===== config.mk =====
export PLATFORM = asap7
export DESIGN_NAME = reg_write_port
export DESIGN_NICKNAME = d
export VERILOG_FILES = /design/src/rtl/regfile_pkg.sv /design/src/rtl/reg_write_port_decoder.sv /design/src/rtl/reg_write_port.sv
export SDC_FILE = /design/constraint.sdc
export NUM_CORES = 1
export LEC_CHECK = 0
export BUFFER_PORTS_ARGS = -buffer_cell BUFx2_ASAP7_75t_R
export CORE_ASPECT_RATIO = 0.75
export CORE_UTILIZATION = 49
export CORNER = BC
export CTS_CLUSTER_SIZE = 28
export DETAILED_ROUTE_END_ITERATION = 10
export HOLD_SLACK_MARGIN = 3.0
export PLACE_DENSITY = 0.78
export SLEW_MARGIN = 20
export SYNTH_ARGS = -nofsm -noshare
export SYNTH_HDL_FRONTEND = slang
export SYNTH_SLANG_ARGS = --single-unit

===== constraint.sdc =====
# times in ps, capacitances in fF
create_clock -name clk -period 190 [get_ports clk]
set_clock_uncertainty 15 [all_clocks]
set_input_delay 19 -clock clk [delete_from_list [all_inputs] [get_ports clk]]
set_output_delay 19 -clock clk [all_outputs]
set_load 1 [all_outputs]

===== src/rtl/regfile_pkg.sv =====
// regfile_pkg: shared register-file constants for the write port.
package regfile_pkg;
    localparam int NUM_REGS   = 32;
    localparam int ADDR_W     = 5;
    localparam int ZERO_REG   = 31;
    localparam int FIFO_DEPTH = 2;
    typedef logic [ADDR_W-1:0] addr_t;
endpackage


===== src/rtl/reg_write_port_decoder.sv =====
// decoder_5to32: one-hot register select, all zeros when disabled.
module decoder_5to32
    import regfile_pkg::*;
(
    input  logic [ADDR_W-1:0]   sel,
    input  logic                en,
    output logic [NUM_REGS-1:0] out
);
    assign out = en ? (NUM_REGS'(1) << sel) : '0;
endmodule


===== src/rtl/reg_write_port.sv =====
// reg_write_port: 2-entry in-order write queue in front of the register array,
// with a per-register pending mask; register 31 writes retire silently.
module reg_write_port
    import regfile_pkg::*;
#(
    parameter int WIDTH = 64
) (
    input  logic                clk,
    input  logic                reset,
    input  logic                in_valid,
    output logic                in_ready,
    input  logic [ADDR_W-1:0]   in_addr,
    input  logic [WIDTH-1:0]    in_data,
    input  logic                stall,
    output logic [NUM_REGS-1:0] we_onehot,
    output logic [WIDTH-1:0]    we_data,
    output logic [NUM_REGS-1:0] pending
);
    addr_t               r_addr [FIFO_DEPTH];
    logic [WIDTH-1:0]    r_data [FIFO_DEPTH];
    logic                r_head;
    logic                r_tail;
    logic [1:0]          r_count;
    logic                w_push;
    logic                w_pop;
    logic [FIFO_DEPTH-1:0] w_valid;
    logic [NUM_REGS-1:0] w_dec [FIFO_DEPTH];

    assign in_ready = r_count < 2'(FIFO_DEPTH);
    assign w_push   = in_valid && in_ready;
    assign w_pop    = (r_count != 2'd0) && !stall;
    assign we_data  = (r_count != 2'd0) ? r_data[r_head] : '0;

    decoder_5to32 u_we_dec (
        .sel (r_addr[r_head]),
        .en  (w_pop && r_addr[r_head] != addr_t'(ZERO_REG)),
        .out (we_onehot)
    );

    for (genvar g = 0; g < FIFO_DEPTH; g++) begin : g_pend
        assign w_valid[g] = (r_count == 2'd2) || (r_count != 2'd0 && r_head == 1'(g));
        decoder_5to32 u_pend_dec (
            .sel (r_addr[g]),
            .en  (w_valid[g] && r_addr[g] != addr_t'(ZERO_REG)),
            .out (w_dec[g])
        );
    end

    always_comb begin
        pending = '0;
        for (int i = 0; i < FIFO_DEPTH; i++) pending = pending | w_dec[i];
    end

    always_ff @(posedge clk) begin
        if (reset) begin
            r_head  <= 1'b0;
            r_tail  <= 1'b0;
            r_count <= 2'd0;
        end else begin
            if (w_push) begin
                r_addr[r_tail] <= in_addr;
                r_data[r_tail] <= in_data;
            end
            r_tail  <= r_tail ^ w_push;
            r_head  <= r_head ^ w_pop;
            r_count <= r_count + 2'(w_push) - 2'(w_pop);
        end
    end
endmodule


==> metrics.md, run 1 <==
| Metric | Value |
|---|---|
| CTS tree | `done` |
| # DRC | `0` |
| Avg Cell Area, Syn | `0.124 um2` |
| First-pass GRT wire length | `4220 um` |
| NumNets Final | `1508` |
| Ant diodes | `0` |
| M4 Wirelength | `457 um` |
| Worst Setup SP | `r_head` |
| Gate count after technology mapping | `829` |
| GRT Util Overall | `0.120` |
| Worst R2R End | `r_data[1][60]` |
| Leakage dissipation | `119 nW` |
| Synthesized cell area | `103 um2` |
| Drt pass-1 iters | `4` |
| Die height | `14.5 um` |
| H-tree depth | `4` |
| Gr ovfl total | `0` |
| Worst skew pair latency | `62 ps` |
| Asr flop ratio synth | `0` |
| Number of synthesized register bits | `142` |
| Wire per inst | `2.31 um` |
| Status | `complete, but fails checks` |
| Die W | `18.7 um` |
| Worst-path clk slew | `12 ps` |
| Failing checks | `setup timing` |
| I/O Buffers | `199` |
| Cell Pwr Density | `30300 nW/um2` |
| Gpl congestion | `0.547` |
| Worst-path fanout max | `4` |
| I/O pin total | `202` |
| Synth warn | `1` |
| DR vias | `10700` |
| CTS buffer count | `17` |
| Fmax achieved | `3640 MHz` |
| Slew margin rel. | `0.852` |
| Worst setup margin | `-84.9 ps` |
| Final non-filler cell total | `1540` |
| Worst Setup Start Kind | `flop` |
| Largest net degree at the start of global routing | `52` |
| Via/cell ratio | `6.93` |
| M3 routed wirelength | `1840 um` |
| Root buffer cell | `BUFx4` |
| DPL Wire Length | `1600 um` |
| Worst Hold Class | `input port to flop` |
| Number of DRC markers in iteration 0 | `230` |
| Rows | `46` |
| Drt total wl | `3560 um` |
| Period utilisation layout | `1.45` |
| Peak VDD IR | `13.2 mV` |
| Slew Limit Fails | `0` |
| Area grow syn2layout | `62.5%` |
| Critical R2R Launch | `r_count[1]` |
| Top_reg_cell synth | `DFFHQNx1` |
| Clock Tree Buf Depth | `2` |
| R2r setup slk | `-8 ps` |
| Worst setup path end | `pending[30]` |
| Total routed wire length on the M2 layer | `1110 um` |
| Share of cells above drive strength 1 | `0.635` |
| Final core utilization | `0.807` |
| R2R depth | `6` |
| CP endpoint kind | `output port` |
| CP required | `156 ps` |
| Final min period | `275 ps` |
| Initial core utilization | `0.497` |
| CTS Sinks | `142` |
| Detail Route Antenna Nets | `0` |
| Max_cap viols | `0` |
| Seq/Total Area, Yosys | `0.403` |
| Sum Neg Setup Slack | `-9455 ps` |
| RSZ-0062 raised after global routing | `yes` |
| Crit Path Class | `flop to output port` |
| Vias in the first global route | `8821` |
| Die footprint | `272 um2` |
| Worst EP arrival | `241 ps` |
| Hold Vio Cnt, Final | `0` |
| Post-synth cell types | `24` |
| Worst-margin pin slew | `47.4 ps` |
| Core Region | `207 um2` |
| Final setup fails | `158` |
| Post-placement cell count | `1117` |
cell usage in the layout (no fill, tap or decap), types with 22 or more instances in the layout:
cell type,synthesis,routed
BUFx2,45,480
DFFHQNx1,142,141
BUFx3,15,110
NAND2x1,134,98
NOR2x1,79,79
INVx1,76,74
OA211x2,71,71
AO21x1,75,71
OA21x2,70,70
NAND2x2,2,38
AO32x1,32,31
BUFx6f,3,31
BUFx12f,0,22
critical path, cell delays in order (launching register included):
cell and delay [ps]:
DFFHQNx3 52, BUFx6f 18, BUFx3 15, OA211x2 25, OA211x2 30, AO32x1 23, BUFx2 15
worst min-delay path by stage:
stage                startpoint  slack (ps)  cells after the start            end
finish                    reset           4                      6     r_count[0]
global route              reset           5                      6     r_count[0]
CTS                 in_data[26]         -44                      2  r_data[0][26]
detailed placement        reset          17                      2     r_count[0]
global placement          reset          17                      2     r_count[0]
floorplan                 reset         0.4                      1     r_count[0]
layer usage:
| layer | up-vias | part of all wire | global-route usage |
|---|---|---|---|
| M1 | 4004 | - | - |
| M2 | 5567 | 0.31 | 0.259 |
| M3 | 936 | 0.52 | 0.242 |
| M4 | 158 | 0.13 | 0.0458 |
| M5 | 0 | 0.041 | 0.0368 |
| M6 | 0 | 0 | 0 |
| M7 | - | 0 | 0 |
sequential cells by signal (all words and copies together), names as in the netlist:
signal,count
r_tail,1
r_addr,10
r_count,2
r_head,1
r_data,128
stage by stage:
stage / worst slack, ps / total power [mW] / instance area [um2] / hold WS [ps]
global route: -91.0 / 5.15 / 167 / 4.71
floorplan: -0.969 / 2.95 / 103 / 0.353
global placement: -11.2 / 3.22 / 121 / 16.6
finish: -84.9 / 5.06 / 167 / 4.05
CTS: -73.6 / 4.71 / 148 / -44.0
detailed placement: -14.1 / 3.23 / 121 / 17.3
timing repair:
action	CTS	global route
gates resized for setup	69	148
pin swaps	19	64
gates cloned	3	19
setup buffers	1	15
endpoints found under the setup margin	186	195
endpoints found under the hold margin	142	70
hold buffers	231	122
synth_stat cells, types with 2 or more instances:
master	count	share of area
DFFHQNx1	142	0.40
NAND2x1	134	0.11
NOR2x1	79	0.067
INVx1	76	0.032
AO21x1	75	0.064
OA211x2	71	0.081
OA21x2	70	0.070
BUFx2	45	0.032
AND2x2	34	0.029
AO32x1	32	0.036
AND3x1	21	0.018
BUFx3	15	0.013
AND4x1	8	0.0080
BUFx4f	7	0.0080
AOI21x1	5	0.0057
BUFx6f	3	0.0043
AND5x1	2	0.0023
NAND2x2	2	0.0028
OR3x1	2	0.0017
XNOR2x2	2	0.0031
report_power, final:
group	internal [mW]	switching (mW)	leakage, nW
logic	1.01	0.749	92.2
clock network	0.793	0.569	5.84
registers	1.64	0.295	21.3
total	3.44	1.61	119
layout make-up:
cell class	count	area, um2
tie	2	0.0875
clock buffer	22	4.94
clock inverter	10	2.03
timing repair buffer	653	56.2
multi-input combinational	543	56.0
sequential	142	41.4
tap	92	2.68
fill	788	39.8
inverter	76	3.35
kinds of logic (layout without fill, tap and decap cells):
group,after synthesis,in the layout,share of synthesized area
simple gates,282,285,0.243
buf+inv,146,761,0.0894
xor+xnor,3,3,0.00469
flops,142,142,0.403
other cells,1,2,0.000426
compound gates,255,255,0.259
No activity file was read; power rests on OpenSTA's default activity.
==> inputs of run 2 (changes only) <==
ABC_CLOCK_PERIOD_IN_PS = 190   (was not set)
CORE_ASPECT_RATIO = 1.25   (was 0.75)
==> run 2 against run 1 <==
Net effect: the run still ends with setup timing unresolved; sequential cell count unchanged; sequential share of layout area increased by 0.45 points; count of clock-buffer cells in the layout decreased by 2; global-route usage increased by 0.082 points; setup slack improved by 7.1 ps; hold slack improved by 1.4 ps; non-clock buffer count decreased by 28; fmax increased by 2.7%; first-iteration DRC count increased by 9.1%; register-to-register slack got worse by 8 ps; cell count decreased by 0.13%; utilization decreased by 1.0 points.
==> metrics.md, run 2 (synthesis gave the netlist of run 1 again) <==
| Metric | Value |
|---|---|
| Max reg flops | `128 (unchanged)` |
| Top flop regs | `r_data: 128 flops, r_addr: 10 flops, r_count: 2 flops` |
| Final min period | `268 ps (-7.11 ps)` |
| CTS tree | `done` |
| Root buffer cell | `BUFx4` |
| RSZ-0062 raised after global routing | `yes` |
| Area grow syn2layout | `59.7%` |
| Worst skew pair latency | `62 ps (about the same)` |
| Drt total wl | `3290 um (-7.6%)` |
| Peak VDD IR | `11.7 mV (-12%)` |
| Detail Route Antenna Nets | `0 (unchanged)` |
| Clock Tree Buf Depth | `2 (unchanged)` |
| Gpl congestion | `0.620 (+13%)` |
| Worst EP arrival | `234 ps (-7 ps)` |
| Most common cell after layout, fill and taps aside | `BUFx2` |
| Number of DRC markers in iteration 0 | `251 (+9.1%)` |
| CTS Sinks | `142 (unchanged)` |
| I/O pin total | `202 (unchanged)` |
| Wire per inst | `2.14 um (-7.5%)` |
| CP endpoint kind | `output port` |
| Fmax achieved | `3730 MHz (+2.7%)` |
| Leakage dissipation | `118 nW (-1.3%)` |
| Hold Crit Depth | `6 (unchanged)` |
| Die height | `18.2 um (+25%)` |
| Total Power | `4.82 mW (-4.7%)` |
| DPL Wire Length | `1580 um (-1.2%)` |
| Initial core utilization | `0.499 (+0.00236)` |
| Cell Pwr Density | `29400 nW/um2 (-3.0%)` |
| Die W | `14.9 um (-20%)` |
| Area of the multi-input gates | `56.5 um2 (+0.89%)` |
| DR vias | `10400 (-2.7%)` |
| Worst-path fanout max | `7 (+3)` |
| Failing checks | `setup timing` |
| Final setup fails | `195 (+23%)` |
| R2R depth | `7 (+1)` |
| Drt pass-1 iters | `6 (+2)` |
| Worst-margin pin slew | `63.2 ps (+15.8 ps)` |
| Hold Vio Cnt, Final | `0 (unchanged)` |
| I/O Buffers | `199 (unchanged)` |
| GRT Util Overall | `0.121 (+0.000819)` |
| Ant diodes | `0 (unchanged)` |
| CTS buffer count | `17 (unchanged)` |
| Worst Setup Start Kind | `flop` |
| Core Region | `206 um2 (-0.47%)` |
| Rows | `59 (+28%)` |
| Die footprint | `272 um2 (about the same)` |
| Share of cells above drive strength 1 | `0.639 (+0.00477)` |
| Crit Path Class | `flop to output port` |
| First-pass GRT wire length | `4310 um (+2.1%)` |
| NumNets Final | `1480 (-1.9%)` |
| Period utilisation layout | `1.41 (-0.0374)` |
| Via/cell ratio | `6.75 (-2.5%)` |
| # DRC | `0 (unchanged)` |
| Gr ovfl total | `0 (unchanged)` |
| Register area | `41.5 um2 (about the same)` |
| Max_cap viols | `0 (unchanged)` |
| Worst-path clk slew | `13 ps (about the same)` |
| Worst Hold Class | `input port to flop` |
| CP required | `156 ps (about the same)` |
| Vias in the first global route | `9100 (+3.2%)` |
| Slew Limit Fails | `0 (unchanged)` |
| Status | `complete, but fails checks` |
| Final core utilization | `0.797 (-0.0103)` |
| Worst setup margin | `-77.7 ps (+7.11 ps)` |
| Slew margin rel. | `0.802 (-0.0494)` |
| Largest net degree at the start of global routing | `65 (+25%)` |
| Most frequent cells in the layout | `BUFx2 (489), DFFHQNx1 (140), NOR2x1 (79)` |
| Biggest register | `r_data` |
| # fillers | `766 (-2.8%)` |
| H-tree depth | `4 (unchanged)` |
==> run 2: critical path, stage by stage, from the launching register on <==
cell	delay, ps
DFFHQNx3	54
BUFx6f	21
OA211x2	27
OA211x2	30
AO32x1	25
BUFx3	14
==> run 2: final timing paths <==
path            startpoint       endpoint  slack [ps]
min reg2reg  r_data[1][55]  r_data[1][55]          30
min            in_data[29]  r_data[0][29]           5
max                 r_head    pending[30]         -78
max reg2reg     r_count[1]  r_data[1][20]         -15
==> run 2: where the power goes <==
| part | internal, mW | switching, mW |
|---|---|---|
| clock | 0.640 | 0.533 |
| combinational | 0.980 | 0.714 |
| sequential | 1.64 | 0.312 |
==> run 2: cell type report <==
| cell class | count | share of cell area |
|---|---|---|
| Timing Repair Buffer | 625 | 0.326 |
| Clock inverter | 12 | 0.00997 |
| Multi-Input combinational cell | 543 | 0.345 |
| Clock buffer | 20 | 0.0246 |
| Tap cell | 118 | 0.0210 |
| Tie cell | 2 | 0.000534 |
| Sequential cell | 142 | 0.253 |
| Inverter | 76 | 0.0203 |
==> run 2: repair_timing <==
item                                    in CTS  in global routing
gates cloned                                 6                 16
pin swaps                                   11                 23
hold buffers                               240                 87
resized for setup                           51                144
setup buffers                                4                 11
endpoints found under the hold margin      142                 60
endpoints found under the setup margin     145                195
==> run 2: metrics by stage <==
stage	TNS, ps	setup slack, ps	hold WS [ps]	area [um2]	std cells
global placement	-450	-10.3	16.7	122	1143
detailed placement	-574	-11.6	16.9	122	1143
finish	-9188	-77.7	5.48	164	1538
global route	-10199	-82.9	3.14	164	1538
floorplan	-1.94	-0.969	0.353	103	830
CTS	-8675	-72.7	-43.4	148	1425
==> run 2: layer usage <==
metal  vias to the layer above  wire length (um)  GRT usage
M1                        3948                 -          -
M5                           2               169     0.0340
M4                         172               344     0.0351
M6                           0                 0          0
M2                        5352              1020      0.235
M3                         907              1760      0.278
M7                           -                 0          0
==> inputs of run 3 (changes only) <==
ABC_CLOCK_PERIOD_IN_PS = 250   (was 190)
CORE_UTILIZATION = 55   (was 49)
PLACE_DENSITY = 0.83   (was 0.78)
RECOVER_POWER = 50   (was not set)
clock period = 250 ps   (was 190 ps; I/O delays follow)
==> run 3 against run 2 <==
Net effect: the flow still finishes with violations (setup timing); utilization grew 8.5 points; count of clock-buffer cells in the layout grew 1; setup slack gained 53 ps; sequential share of layout area grew 0.31 points; via count grew 2.2%.
==> metrics.md, run 3 (synthesis gave the netlist of run 1 again) <==
| Metric | Value |
|---|---|
| Via/cell ratio | `6.96 (+3.0%)` |
| Period utilisation layout | `1.10` |
| DPL Wire Length | `1500 um (-4.9%)` |
| Biggest register | `r_data` |
| Die W | `14.2 um (-4.9%)` |
| Family with the most delay on the worst path | `simple AND/OR/NAND/NOR gates` |
| I/O Buffers | `199 (unchanged)` |
| CTS buffer count | `17 (unchanged)` |
| Worst skew pair latency | `61 ps (about the same)` |
| Max reg flops | `128 (unchanged)` |
| Gr ovfl total | `0 (unchanged)` |
| Crit Path Class | `flop to output port` |
| Worst EP arrival | `235 ps (about the same)` |
| Die footprint | `246 um2 (-9.6%)` |
| Drt total wl | `3490 um (+6.0%)` |
| Final min period | `275 ps` |
| Most used routing layer | `M3` |
| CP endpoint kind | `output port` |
| Core Region | `184 um2 (-11%)` |
| Number of DRC markers in iteration 0 | `407 (+62%)` |
| Critical-path top delay cell | `DFFHQNx3` |
| Worst-path fanout max | `7 (unchanged)` |
| Vias in the first global route | `9184 (+0.92%)` |
| # DRC | `0 (unchanged)` |
| Clock Tree Buf Depth | `2 (unchanged)` |
| Worst setup margin | `-25.1 ps (+52.7 ps)` |
| Failing checks | `setup timing` |
| Worst-margin pin slew | `68.4 ps (+5.14 ps)` |
| Post-placement cell count | `1092 (-4.5%)` |
| First-pass GRT wire length | `4460 um (+3.7%)` |
| DR vias | `10600 (+2.2%)` |
| Rows | `56 (-5.1%)` |
| I/O pin total | `202 (unchanged)` |
| Worst Setup Start Kind | `flop` |
| Fmax achieved | `3640 MHz` |
| GR Util M4 | `0.0439 (+0.00874)` |
| Slew Limit Fails | `0 (unchanged)` |
| CTS Sinks | `142 (unchanged)` |
| CTS tree | `done` |
| Cell Pwr Density | `23300 nW/um2 (-21%)` |
| Most common cell after layout, fill and taps aside | `BUFx2` |
| Slew margin rel. | `0.786 (-0.0161)` |
| Initial core utilization | `0.559 (+0.0595)` |
| Final non-filler cell total | `1526 (-0.78%)` |
| Detail Route Antenna Nets | `0 (unchanged)` |
| CP required | `210 ps (+54 ps)` |
| NumNets Final | `1474 (-0.41%)` |
| GR Util M2 | `0.281 (+0.0458)` |
| Peak VDD IR | `8.57 mV (-27%)` |
| Top flop regs | `r_data: 128 flops, r_addr: 10 flops, r_count: 2 flops` |
| Worst Hold Class | `input port to flop` |
| Share of cells above drive strength 1 | `0.634 (-0.00577)` |
| Final setup fails | `126 (-35%)` |
| Root buffer cell | `BUFx4` |
| RSZ-0062 raised after global routing | `yes` |
| Dpl ws | `21.8 ps (+33.4 ps)` |
| Slowest stage delay, CP | `53 ps (about the same)` |
| Wire per inst | `2.29 um (+6.8%)` |
| Drt pass-1 iters | `4 (-2)` |
| Ant diodes | `0 (unchanged)` |
| Status | `complete, but fails checks` |
| Crit path buf inv count | `2 (unchanged)` |
| Hold slack | `6.82 ps (+1.34 ps)` |
| Die height | `17.3 um (-5.0%)` |
| Area grow syn2layout | `57.9%` |
| Worst-path clk slew | `12 ps (about the same)` |
| Sum Neg Setup Slack | `-1960 ps (+7228 ps)` |
| GRT Util Overall | `0.141 (+0.0205)` |
| H-tree depth | `4 (unchanged)` |
| # fillers | `563 (-27%)` |
| Hold Vio Cnt, Final | `0 (unchanged)` |
| Most frequent cells in the layout | `BUFx2 (477), DFFHQNx1 (137), BUFx3 (107)` |
| Largest net degree at the start of global routing | `63 (-3.1%)` |
| Leakage dissipation | `114 nW (-3.6%)` |
| Gpl congestion | `0.613 (-1.2%)` |
| Max_cap viols | `0 (unchanged)` |
| CP Cell Sequence | `BUFx6f -> AND2x4 -> AO21x2 -> AND3x4 -> AND2x2 -> BUFx2` |
| M3 GRT Util | `0.313 (+0.0354)` |
-- run 3: path summary, 6_finish.rpt --
| path | cells after the start | endpoint | start | slack, ps |
|---|---|---|---|---|
| worst max-delay path | 6 | we_onehot[29] | r_head | -25 |
| worst min-delay path | 6 | r_count[0] | reset | 7 |
| worst max register to register | 7 | r_data[0][42] | r_count[1] | 18 |
| worst min register to register | 2 | r_data[1][56] | r_data[1][56] | 31 |
-- run 3: timing repair --
action,in CTS,in global routing
resized for setup,134,75
hold buffers,232,122
setup buffers,20,12
hold endpoints to repair,142,90
pin swaps,43,54
endpoints found under the setup margin,126,126
cloned,9,8
-- run 3: worst min-delay path, cell delays in order --
cell    delay [ps]
BUFx2           10
BUFx2           11
BUFx2           12
BUFx2           14
NOR2x1           8
BUFx2           13
-- run 3: layout make-up --
cell class                 instances  area, um2  area share
multi-input combinational        541       55.8       0.345
inverter                          76       3.43      0.0211
timing repair inverter             1     0.0875    0.000540
sequential                       142       41.5       0.256
tap                              112       3.27      0.0202
clock inverter                    11       1.37     0.00846
tie                                2     0.0875    0.000540
timing repair buffer             620       52.3       0.322
clock buffer                      21       4.23      0.0261
-- run 3: routing by layer --
metal | vias to the layer above | routed length, um
M1 | 3932 | -
M2 | 5446 | 1010
M3 | 1021 | 1880
M4 | 215 | 411
M5 | 0 | 193
M6 | 0 | 0
M7 | - | 0
-- run 3: power breakdown --
group          total (mW)  switching [mW]  internal [mW]
Sequential           1.49           0.243           1.25
Clock               0.916           0.409          0.507
Combinational        1.37           0.575          0.794
Total                3.78            1.23           2.55
-- run 3: per-stage QoR --
stage          instance area, um2   util  power [mW]
6_report                      162  0.882        3.78
5_1_grt                       162  0.882        3.84
4_1_cts                       148  0.807        3.55
3_5_place_dp                  118  0.640        2.40
3_3_place_gp                  118  0.640        2.39
2_1_floorplan                 103      -        2.24
